--- config.mk ---
export PLATFORM = asap7
export DESIGN_NAME = mcs_io_bus_master
export DESIGN_NICKNAME = d
export VERILOG_FILES = /design/src/rtl/mcs_io_bus_master.sv
export SDC_FILE = /design/constraint.sdc
export NUM_CORES = 1
export LEC_CHECK = 0
export BUFFER_PORTS_ARGS = -buffer_cell BUFx2_ASAP7_75t_R
export CORE_AREA = 0.5 0.5 17.4 13.4
export CORNER = TC
export DETAILED_ROUTE_END_ITERATION = 7
export DIE_AREA = 0 0 17.9 13.9
export PLACE_DENSITY = 0.76
export SYNTH_ARGS = -nofsm -noshare
export SYNTH_HDL_FRONTEND = slang
export SYNTH_SLANG_ARGS = --single-unit
--- constraint.sdc ---
# times in ps, capacitances in fF
create_clock -name clk -period 445 [get_ports clk]
set_input_delay 0 -clock clk [delete_from_list [all_inputs] [get_ports clk]]
set_output_delay 0 -clock clk [all_outputs]
set_load 1 [all_outputs]
--- src/rtl/mcs_io_bus_master.sv ---
// mcs_io_bus_master: UART-driven initiator for the MCS IO bus.
// Parses 'W'/'R' command frames from a received byte stream, issues one
// 32-bit bus access per frame and answers with read data or a status byte.
// Optional feature macro: MCS_BUS_MASTER_TIMEOUT_EN (bounded wait for io_ready).
module mcs_io_bus_master #(
    parameter int unsigned TIMEOUT_CYCLES = 1024,
    parameter logic [7:0]  OP_WR          = 8'h57,
    parameter logic [7:0]  OP_RD          = 8'h52
) (
    input  logic        clk,
    input  logic        reset_n,
    input  logic [7:0]  rx_data,
    input  logic        rx_valid,
    output logic [7:0]  tx_data,
    output logic        tx_start,
    input  logic        tx_busy,
    output logic        io_addr_strobe,
    output logic        io_read_strobe,
    output logic        io_write_strobe,
    output logic [3:0]  io_byte_enable,
    output logic [31:0] io_address,
    output logic [31:0] io_write_data,
    input  logic [31:0] io_read_data,
    input  logic        io_ready,
    output logic        busy,
    output logic [7:0]  err_cnt
);

    localparam logic [7:0] RESP_OK  = 8'h4B;
    localparam logic [7:0] RESP_ERR = 8'h45;

    typedef enum logic [2:0] {
        S_IDLE,
        S_GET_ADDR,
        S_GET_DATA,
        S_ISSUE,
        S_WAIT_RDY,
        S_SEND
    } state_e;

    state_e      state_q, state_d;
    logic        is_wr_q, is_wr_d;        // direction latched from the opcode
    logic [1:0]  byte_cnt_q, byte_cnt_d;  // position within address/data field
    logic [23:0] frame_sh_q, frame_sh_d;  // three most recent field bytes
    logic [31:0] io_addr_q, io_addr_d;
    logic [31:0] io_wdata_q, io_wdata_d;
    logic [31:0] rdata_q, rdata_d;
    logic        resp_err_q, resp_err_d;  // reply is 'E' after a timeout
    logic [1:0]  tx_idx_q, tx_idx_d;      // reply byte being sent
    logic        tx_guard_q, tx_guard_d;  // cycle after tx_start, busy not sampled
    logic [7:0]  err_cnt_q, err_cnt_d;
    logic        rx_drop;
    logic        timeout_hit;
    logic [1:0]  tx_last;
    logic [1:0]  err_inc;
    logic [8:0]  err_sum;

    // The 16-bit wait counter must be able to reach TIMEOUT_CYCLES.
    if (TIMEOUT_CYCLES < 1 || TIMEOUT_CYCLES > 65536) begin : g_bad_timeout_cfg
        $error("mcs_io_bus_master: TIMEOUT_CYCLES out of range");
    end

`ifdef MCS_BUS_MASTER_TIMEOUT_EN
    logic [15:0] tmo_q;

    // Wait counter: cleared while strobing, counts every cycle spent in WAIT_RDY.
    always_ff @(posedge clk or negedge reset_n) begin
        if (!reset_n) begin
            tmo_q <= '0;
        end else if (state_q == S_ISSUE) begin
            tmo_q <= '0;
        end else if (state_q == S_WAIT_RDY) begin
            tmo_q <= tmo_q + 16'd1;
        end
    end

    // A ready pulse in the cycle the limit is reached takes precedence.
    assign timeout_hit = (state_q == S_WAIT_RDY) && !io_ready &&
                         (tmo_q == 16'(TIMEOUT_CYCLES - 1));
`else
    assign timeout_hit = 1'b0;
`endif

    // Writes and timeouts answer with one byte, reads with four.
    assign tx_last = (is_wr_q || resp_err_q) ? 2'd0 : 2'd3;

    // Next-state and output decode for the frame/access/reply sequence.
    always_comb begin
        // NOTE: every signal written here gets a default first so no latch is inferred.
        state_d         = state_q;
        is_wr_d         = is_wr_q;
        byte_cnt_d      = byte_cnt_q;
        frame_sh_d      = frame_sh_q;
        io_addr_d       = io_addr_q;
        io_wdata_d      = io_wdata_q;
        rdata_d         = rdata_q;
        resp_err_d      = resp_err_q;
        tx_idx_d        = tx_idx_q;
        tx_guard_d      = tx_guard_q;
        io_addr_strobe  = 1'b0;
        io_read_strobe  = 1'b0;
        io_write_strobe = 1'b0;
        io_byte_enable  = 4'b0000;
        tx_start        = 1'b0;
        tx_data         = 8'h00;
        rx_drop         = 1'b0;

        case (state_q)
            S_IDLE: begin
                // Anything that is not an opcode is discarded without counting.
                if (rx_valid && (rx_data == OP_WR || rx_data == OP_RD)) begin
                    is_wr_d    = (rx_data == OP_WR);
                    byte_cnt_d = 2'd0;
                    state_d    = S_GET_ADDR;
                end
            end

            S_GET_ADDR: begin
                if (rx_valid) begin
                    frame_sh_d = {frame_sh_q[15:0], rx_data};
                    byte_cnt_d = byte_cnt_q + 2'd1;
                    if (byte_cnt_q == 2'd3) begin
                        io_addr_d = {frame_sh_q, rx_data};
                        state_d   = is_wr_q ? S_GET_DATA : S_ISSUE;
                    end
                end
            end

            S_GET_DATA: begin
                if (rx_valid) begin
                    frame_sh_d = {frame_sh_q[15:0], rx_data};
                    byte_cnt_d = byte_cnt_q + 2'd1;
                    if (byte_cnt_q == 2'd3) begin
                        io_wdata_d = {frame_sh_q, rx_data};
                        state_d    = S_ISSUE;
                    end
                end
            end

            S_ISSUE: begin
                io_addr_strobe  = 1'b1;
                io_read_strobe  = !is_wr_q;
                io_write_strobe = is_wr_q;
                io_byte_enable  = 4'b1111;
                rx_drop         = rx_valid;
                resp_err_d      = 1'b0;
                tx_idx_d        = 2'd0;
                tx_guard_d      = 1'b0;
                state_d         = S_WAIT_RDY;
            end

            S_WAIT_RDY: begin
                rx_drop = rx_valid;
                if (io_ready) begin
                    if (!is_wr_q) begin
                        rdata_d = io_read_data;
                    end
                    state_d = S_SEND;
                end else if (timeout_hit) begin
                    resp_err_d = 1'b1;
                    state_d    = S_SEND;
                end
            end

            S_SEND: begin
                rx_drop = rx_valid;
                if (tx_guard_q) begin
                    // Transmitter may not have raised tx_busy yet; skip this cycle.
                    tx_guard_d = 1'b0;
                    if (tx_idx_q == tx_last) begin
                        state_d = S_IDLE;
                    end else begin
                        tx_idx_d = tx_idx_q + 2'd1;
                    end
                end else if (!tx_busy) begin
                    tx_start   = 1'b1;
                    tx_guard_d = 1'b1;
                    if (resp_err_q) begin
                        tx_data = RESP_ERR;
                    end else if (is_wr_q) begin
                        tx_data = RESP_OK;
                    end else begin
                        case (tx_idx_q)
                            2'd0:    tx_data = rdata_q[31:24];
                            2'd1:    tx_data = rdata_q[23:16];
                            2'd2:    tx_data = rdata_q[15:8];
                            default: tx_data = rdata_q[7:0];
                        endcase
                    end
                end
            end

            default: begin
                state_d = S_IDLE;
            end
        endcase
    end

    // Saturating error counter; a drop and a timeout in one cycle add two.
    always_comb begin
        err_inc   = {1'b0, rx_drop} + {1'b0, timeout_hit};
        err_sum   = {1'b0, err_cnt_q} + {7'b0, err_inc};
        err_cnt_d = err_sum[8] ? 8'hFF : err_sum[7:0];
    end

    // Control state register.
    always_ff @(posedge clk or negedge reset_n) begin
        // NOTE: flops use non-blocking assignments so every register samples pre-edge values.
        if (!reset_n) begin
            state_q    <= S_IDLE;
            is_wr_q    <= 1'b0;
            byte_cnt_q <= 2'd0;
            resp_err_q <= 1'b0;
            tx_idx_q   <= 2'd0;
            tx_guard_q <= 1'b0;
        end else begin
            state_q    <= state_d;
            is_wr_q    <= is_wr_d;
            byte_cnt_q <= byte_cnt_d;
            resp_err_q <= resp_err_d;
            tx_idx_q   <= tx_idx_d;
            tx_guard_q <= tx_guard_d;
        end
    end

    // Datapath registers: frame shifter, bus address/data, read capture, errors.
    always_ff @(posedge clk or negedge reset_n) begin
        if (!reset_n) begin
            frame_sh_q <= '0;
            io_addr_q  <= '0;
            io_wdata_q <= '0;
            rdata_q    <= '0;
            err_cnt_q  <= '0;
        end else begin
            frame_sh_q <= frame_sh_d;
            io_addr_q  <= io_addr_d;
            io_wdata_q <= io_wdata_d;
            rdata_q    <= rdata_d;
            err_cnt_q  <= err_cnt_d;
        end
    end

    assign io_address    = io_addr_q;
    assign io_write_data = io_wdata_q;
    assign busy          = (state_q != S_IDLE);
    assign err_cnt       = err_cnt_q;

endmodule

======== Word level (Yosys, flattened, before mapping) ========
Cells that the tools add are included.
word-level totals
  register bits after elaboration ......... 137
  input bits .............................. 45
  word-level logic and storage cells ...... 85
  output and inout bits ................... 89
operators by class
  reduce and logical (&&, ||, !) cells .... 18
  $add $sub $neg .......................... 3
  bitwise operators ....................... 1
  equality and inequality tests ........... 21
  muxes and demuxes ....................... 32
operators with widths
  cell                                                                    number
  8-bit two-way mux                                                       5
  3-bit two-way mux                                                       8
  8-bit case mux with 3 select lines                                      1
  2-bit != test (second input constant)                                   9
  3-bit case mux with 6 select lines                                      1
  8-bit by 7-bit equality test with 1-bit output (second input constant)  2
  3-bit AND reduction                                                     5
  2-bit two-way mux                                                       5
  8-bit by 1-bit adder with 9-bit output                                  1
  1-bit two-way mux                                                       8
  2-bit case mux with 2 select lines                                      2
  8-bit AND reduction                                                     1
  3-bit by 2-bit equality test with 1-bit output (second input constant)  2
  3-bit equality test (second input constant)                             2
  2-bit by 1-bit adder with 2-bit output (second input constant)          2
  2-bit equality test (second input constant)                             2
  4-bit two-way mux                                                       1
  2-bit AND reduction                                                     2
  2-bit nonzero test                                                      2
  3-bit by 1-bit equality test with 1-bit output (second input constant)  1
  3-bit logical NOT                                                       1
  3-bit nonzero test                                                      1
  3-bit OR reduction                                                      1
  2-bit by 1-bit equality test with 1-bit output (second input constant)  1
  other kinds (9)                                                         9

======== Logic depth before layout (Yosys ltp) ========
Gate-level depths: netlist of the first run.
  word-level depth ........................ 6
  depth in mapped cells ................... 7
  mapped depth without buffers ............ 6

======== Worst setup path after synthesis of the first run ========
No wires, ideal clock.
  path kind ............................... register to register
  from .................................... reg state_q[2]
  to ...................................... reg err_cnt_q[3], in the netlist err_cnt[3]
  cell stages (with the launch flop) ...... 8
  path slack .............................. 175.8 ps
  setup time .............................. 28.1 ps
  buffers on the path ..................... 1
  required time ........................... 416.9 ps
  clock period less this slack ............ 269.2 ps
  data arrival time ....................... 241.1 ps
  cell sequence ........................... DFFASRHQNx1 > BUFx12f > INVx8 > OR3x2 > INVx5 > OAI21x1 > OR5x1 > OAI22x1
between the ends
  cells in the longest elaborated chain, start to end .. 5
  elaborated cells on any way between the ends .. 7
  those cells by class .................... add/sub (1); eq/ne (3); mux (2); reduce/logical (1)
ends and longest elaborated chain
  item                                                                                   RTL line  RTL
  start: declaration                                                                     41        state_e state_q, state_d;
  start signal: assignment                                                               217       state_q <= state_d;
  3-bit equality test or 3-bit by 2-bit equality test with 1-bit output (tied branches)  108       case (state_q)
  3-bit OR reduction (no line) (*)                                                       n/a
  1-bit two-way mux (*)                                                                  108
  8-bit by 1-bit adder with 9-bit output (*)                                             202       err_sum = {1'b0, err_cnt_q} + {7'b0, err_inc};
  8-bit two-way mux (*)                                                                  203       err_cnt_d = err_sum[8] ? 8'hFF : err_sum[7:0];
  via err_cnt_d[3]                                                                       51        logic [7:0] err_cnt_q, err_cnt_d;
  end signal: assignment                                                                 239       err_cnt_q <= err_cnt_d;
  end: declaration                                                                       51
Mark *: on every way through the listed nets, which the timed path passes. The rest lies on a longest branch.
A chain may end at the register's enable or synchronous reset.

======== Worst setup path after layout of the first run ========
  from .................................... reg state_q[1]
  to ...................................... out tx_data[7]
between the ends
  cells in the longest elaborated chain, start to end .. 2
ends and longest elaborated chain
  item                 RTL line  RTL
  3-bit equality test  108
  8-bit two-way mux    108
  end: declaration     14        output logic [7:0] tx_data,
No other way between the ends.

==> results of run 1 <==
## final timing paths
check	slack (ps)	cells past startpoint	to
max	47	7	tx_data[7]
min	4	6	rdata_q[23]
max reg2reg	116	6	rdata_q[26]
min reg2reg	68	1	frame_sh_q[17]
max in group asynchronous	354	7	io_address[22]
min in group asynchronous	5	6	io_write_data[12]
## area by class of cell
| type | count | share of cell area, % |
|---|---|---|
| repair buffers | 311 | 17.9 |
| clock buffers | 21 | 3.19 |
| clock inverters | 11 | 0.958 |
| well taps | 94 | 2.12 |
| inverters | 98 | 3.45 |
| multi-input cells | 373 | 27.6 |
| flip-flops and latches | 137 | 40.2 |
| tie cells | 137 | 4.63 |
## per-layer routing
metal / routed length, um / track usage (%) / vias up
M3: 930 / 18.9 / 536
M1: - / - / 2775
M7: 0 / 0 / -
M6: 0 / 0 / 0
M4: 232 / 2.93 / 84
M2: 799 / 25.8 / 4006
M5: 65 / 2.85 / 0
## registers in the layout, indices dropped and copies added, names as in the netlist
register       count
io_write_data     32
tx_guard_q         1
io_address        32
err_cnt            8
frame_sh_q        24
state_q            3
rdata_q           32
byte_cnt_q         2
is_wr_q            1
tx_idx_q           2
## logic make-up after synthesis
kind of cell              synth area share [%]
AOI/OAI and AO/OA                         18.3
xor gates and xnor gates                  1.01
buffers and inverters                     7.79
DFF                                       54.6
other                                   0.0460
and+or+nand+nor                           18.2
## worst max-delay path, stage by stage, from the launching register on
cell and delay [ps]:
DFFASRHQNx1 93, INVx1 41, OR3x1 41, OR3x1 48, INVx2 19, AND2x2 28
OA21x2 24, BUFx2 18
## placed cells by master (no fill, tap or decap), types with 4 or more instances in the layout
cell type / n
OR3x1: 8
AOI21x1: 20
OR2x2: 5
AO21x1: 68
OA21x2: 60
BUFx10: 18
INVx5: 4
BUFx2: 302
OA211x2: 15
NAND2x1: 68
TIEHIx1: 137
INVx1: 95
AND3x1: 11
DFFASRHQNx1: 137
INVx4: 4
NOR2x1: 47
BUFx6f: 4
AND2x2: 46
XNOR2x2: 5
## repair_timing
| item | CTS | global route |
|---|---|---|
| hold buffers | 171 | 0 |
| endpoints found under the hold margin | 134 | 0 |
| setup buffers | 0 | 0 |
## metrics by stage
step | util, % | total power, mW | hold slack, ps | cells | instance area, um2
floorplan | - | 1.03 | -21.2 | 781 | 101
global placement | 52.1 | 1.18 | 24.8 | 979 | 111
detailed placement | 52.1 | 1.18 | 24.9 | 979 | 111
CTS | 60.5 | 1.60 | 1.17 | 1182 | 129
global route | 60.5 | 1.66 | 0.217 | 1182 | 129
finish | 60.5 | 1.60 | 3.70 | 1182 | 129
## power by group through the flow
stage | registers, mW | logic, mW | clock network (mW)
3_3_place_gp | 0.691 | 0.485 | 0
4_1_cts | 0.685 | 0.554 | 0.366
6_report | 0.684 | 0.554 | 0.364
5_1_grt | 0.694 | 0.584 | 0.378
3_5_place_dp | 0.692 | 0.490 | 0
2_1_floorplan | 0.662 | 0.371 | 0
==> qor.txt, run 1 <==
Slew Limit Fails - 0
largest area contributor in the netlist - DFFASRHQNx1
TNS Setup - 0 ps
final wirelength - 2030 um
CTS Root Cell - BUFx4
setup violators final - 0
antenna cell count - 0
Synth Instances - 645
Tightest Pin Transition - 175 ps
Avg Inst Size Synth - 0.147 um2
P&R area growth vs syn - 36.0%
status - finished clean
CP Class - reg2out
routability cong. - 0.584
WP data arrival - 398 ps
Power Internal - 1.08 mW
Final Hold Vio Count - 0
Setup Slack @ Placement - 129 ps
area of the multi-input gates - 35.7 um2
Starting DRT DRC Count - 234
routed via count - 7,401
CP startpoint - state_q[1]
clk_skew - 5.83 ps
IO Count - 134
pin count of the biggest net entering global routing - 64
Reg clk slew, reported paths - 16 ps
vias in the first global route - 6,797
Hold Crit Class - in2reg
clock share of power - 22.7%
FF+latch area - 51.9 um2
Post-Syn Area - 95.1 um2
Synth area leaders - DFFASRHQNx1 (55%), OA21x2 (6.4%), AO21x1 (6.3%), NAND2x1 (6.3%), INVx1 (4.4%)
first-pass GRT wire length - 3280 um
Setup crit start kind - register
Tmin final - 398 ps
nets - 1,120
Cell Pwr Density - 12,400 nW/um2
most frequent cell after synthesis - DFFASRHQNx1
DPL Wire Length - 1290 um
# fillers - 1,092
core box area - 214 um2
Synth top cells by count - DFFASRHQNx1 (137), INVx1 (95), AO21x1 (68), NAND2x1 (68), OA21x2 (60)
PnR worst setup slack - 46.5 ps
I/O Buffers - 133
CP Max Fanout - 11
Max Cap Violations - 0
RSZ-0062 raised after global routing - false
Detail Route Antenna Nets - 0
Seq pwr share - 42.7%
required time worst endpoint - 445 ps
Overflow after GRT - 0
final cycle utilization of the critical path - 89.5%
Synth async-reset ratio - 100%
LEAKAGE - 102 nW
Worst-Skew Late Latency - 85 ps
Worst R2R Start - state_q[0]
P_sw - 0.519 mW
Via density - 6.26
register area share after synthesis - 54.6%
Clock Tree Buf Depth - 2
max_slew headroom - 45.3%
synth unique cells - 32
Syn. warnings - 1
Sink Count - 137
total track usage - 10.2%
fraction of layout cells with a size suffix above 1 - 44.2%
Switching Share - 32.4%
DR WL/cell - 1.72 um
num rows - 47
Primary FF master, synth - DFFASRHQNx1
Starting Density - 44.5%
Total Die Area - 249 um2
top cell type's share of synthesized area - 54.6%
CTS Buf Count - 17
Seq cells post-synth - 137
CTS tree - done
drt pass-1 iters - 4
drt drc - 0
Max VDD drop - 4110 uV
Logic pwr share - 34.6%
Die Width - 17.9 um
H-tree depth - 4
DIE HEIGHT - 13.9 um
fmax - 2.51 GHz
hold_sp - io_read_data[23]
CP Capture Type - output pin
No activity file was read; power rests on OpenSTA's default activity.
==> run 2, diff against run 1 <==
==> constraint.sdc (replaced) <==
# times in ps, capacitances in fF
create_clock -name clk -period 445 [get_ports clk]
set_input_delay 66.75 -clock clk [delete_from_list [all_inputs] [get_ports clk]]
set_output_delay 66.75 -clock clk [all_outputs]
set_load 1 [all_outputs]
==> run 2 against run 1 <==
  * Sequential cell count stayed put
  * Critical path depth stayed put
  * Design area is 8.4% lower
  * Critical path type unchanged
  * Largest power group unchanged
==> qor.txt, run 2 (same netlist as run 1, synthesis figures left out) <==
LEAKAGE - 90.5 nW (was 102 nW)
fraction of layout cells with a size suffix above 1 - 35.7% (was 44.2%)
CP Max Fanout - 10 (was 11)
CTS Root Cell - BUFx4 (unchanged)
clock share of power - 23.2% (was 22.7%)
P_sw - 0.491 mW (was 0.519 mW)
first-pass GRT wire length - 2960 um (was 3280 um)
CTS tree - done (unchanged)
final wirelength - 1830 um (was 2030 um)
CP Class - reg2out (unchanged)
Sink Count - 137 (unchanged)
Worst-Skew Late Latency - 84 ps (was 85 ps)
Overflow after GRT - 0 (unchanged)
drt drc - 0 (unchanged)
routability cong. - 0.574 (was 0.584)
DR WL/cell - 1.76 um (was 1.72 um)
fmax - 2.40 GHz (was 2.51 GHz)
RSZ-0062 raised after global routing - false (unchanged)
max_slew headroom - 41.7% (was 45.3%)
worst hold slack - 2.76 ps (was 3.70 ps)
Final Hold Vio Count - 0 (unchanged)
Starting Density - 44.5% (unchanged)
Tmin final - 417 ps (was 398 ps)
DR WL M4 - 199 um (was 232 um)
Hold Crit Class - in2async (was in2reg)
num rows - 47 (unchanged)
most common cell after layout, fill and taps aside - BUFx2 (unchanged)
Starting DRT DRC Count - 164 (was 234)
antenna cell count - 0 (unchanged)
Switching Share - 32.0% (was 32.4%)
final cycle utilization of the critical path - 93.6% (was 89.5%)
CTS Buf Count - 17 (unchanged)
drt pass-1 iters - 4 (unchanged)
R2R cell count - 7 (was 6)
total track usage - 9.29% (was 10.2%)
Logic pwr share - 32.9% (was 34.6%)
WP data arrival - 350 ps (was 398 ps)
core box area - 214 um2 (unchanged)
most frequent cells in the layout - BUFx2 (159), DFFASRHQNx1 (137), TIEHIx1 (137), INVx1 (95) (was BUFx2 (302), DFFASRHQNx1 (137), TIEHIx1 (137), INVx1 (95))
Max Cap Violations - 0 (unchanged)
Pwr Total - 1.53 mW (was 1.60 mW)
clk_skew - 5.46 ps (was 5.83 ps)
Seq pwr share - 44.0% (was 42.7%)
M3 WL - 810 um (was 930 um)
P&R area growth vs syn - 24.6% (was 36.0%)
DIE HEIGHT - 13.9 um (unchanged)
Cell Pwr Density - 12,900 nW/um2 (was 12,400 nW/um2)
Non-Filler Instances - 1,038 (was 1,182)
Clock Tree Buf Depth - 2 (unchanged)
IO Count - 134 (unchanged)
Max VDD drop - 3300 uV (was 4110 uV)
M2 wire length - 753 um (was 799 um)
DPL Wire Length - 1280 um (was 1290 um)
Power Internal - 1.04 mW (was 1.08 mW)
required time worst endpoint - 378 ps (was 445 ps)
CP Capture Type - output pin (unchanged)
pin count of the biggest net entering global routing - 78 (was 64)
nets - 976 (was 1,120)
vias in the first global route - 6,097 (was 6,797)
Die Width - 17.9 um (unchanged)
Resized cells post-CTS - 0
setup violators final - 0 (unchanged)
Detail Route Antenna Nets - 0 (unchanged)
Via density - 6.42 (was 6.26)
status - finished clean (unchanged)
Inst Count DP - 980 (was 979)
H-tree depth - 4 (unchanged)
TNS Setup - 0 ps (unchanged)
Slew Limit Fails - 0 (unchanged)
Setup crit start kind - register (unchanged)
I/O Buffers - 133 (unchanged)
Total Die Area - 249 um2 (unchanged)
Tightest Pin Transition - 187 ps (was 175 ps)
Reg clk slew, reported paths - 15 ps (was 16 ps)
routed via count - 6,666 (was 7,401)
[run 2: routing by layer]
metal  part of all wire (%)  GRT usage (%)  vias up
M1                        -              -     2487
M2                       41           23.6     3679
M3                       44           16.2      414
M4                       11           3.65       86
M5                      3.7           2.91        0
M6                        0              0        0
M7                        0              0        -
[run 2: layout make-up]
type | count | area, um2
Multi-Input combinational cell | 373 | 35.7
Clock buffer | 23 | 4.30
Tap cell | 94 | 2.74
Clock inverter | 9 | 0.744
Sequential cell | 137 | 51.9
Timing Repair Buffer | 167 | 12.6
Fill cell | 1157 | 95.3
Inverter | 98 | 4.46
Tie cell | 137 | 5.99
[run 2: worst max-delay path, stage by stage, from the launching register on]
cell	delay, ps
DFFASRHQNx1	55
BUFx3	34
OR3x1	37
OR3x1	47
INVx2	20
AND2x2	29
OA21x2	24
BUFx2	18
[run 2: stage by stage]
| stage | setup slack (ps) | instance area, um2 | utilization (%) |
|---|---|---|---|
| final | 28.5 | 118 | 55.4 |
| after global routing | 14.9 | 118 | 55.4 |
| after CTS | 28.2 | 117 | 54.6 |
| after detailed placement | 76.7 | 112 | 52.2 |
| after global placement | 84.7 | 112 | 52.2 |
| after floorplan | 139 | 101 | - |
[run 2: power groups by stage]
stage / combinational (mW) / sequential (mW) / clock, mW
2_1_floorplan: 0.371 / 0.662 / 0
3_3_place_gp: 0.493 / 0.684 / 0
3_5_place_dp: 0.497 / 0.685 / 0
4_1_cts: 0.503 / 0.676 / 0.359
5_1_grt: 0.534 / 0.685 / 0.373
6_report: 0.504 / 0.674 / 0.355
[run 2: worst paths after layout]
kind | start | to | slack [ps]
setup / recovery | state_q[2] | tx_data[7] | 28
hold / removal | reset_n | io_address[31] | 3
setup reg to reg | state_q[1] | byte_cnt_q[1] | 143
hold reg to reg | frame_sh_q[19] | frame_sh_q[19] | 67
max in group asynchronous | reset_n | rdata_q[15] | 308
min in group clk | io_read_data[8] | rdata_q[8] | 6
[run 2: timing repair]
item,in CTS,in global routing
setup endpoints to repair,4,0
hold endpoints to repair,0,25
hold buffers,0,25
setup buffers,1,0
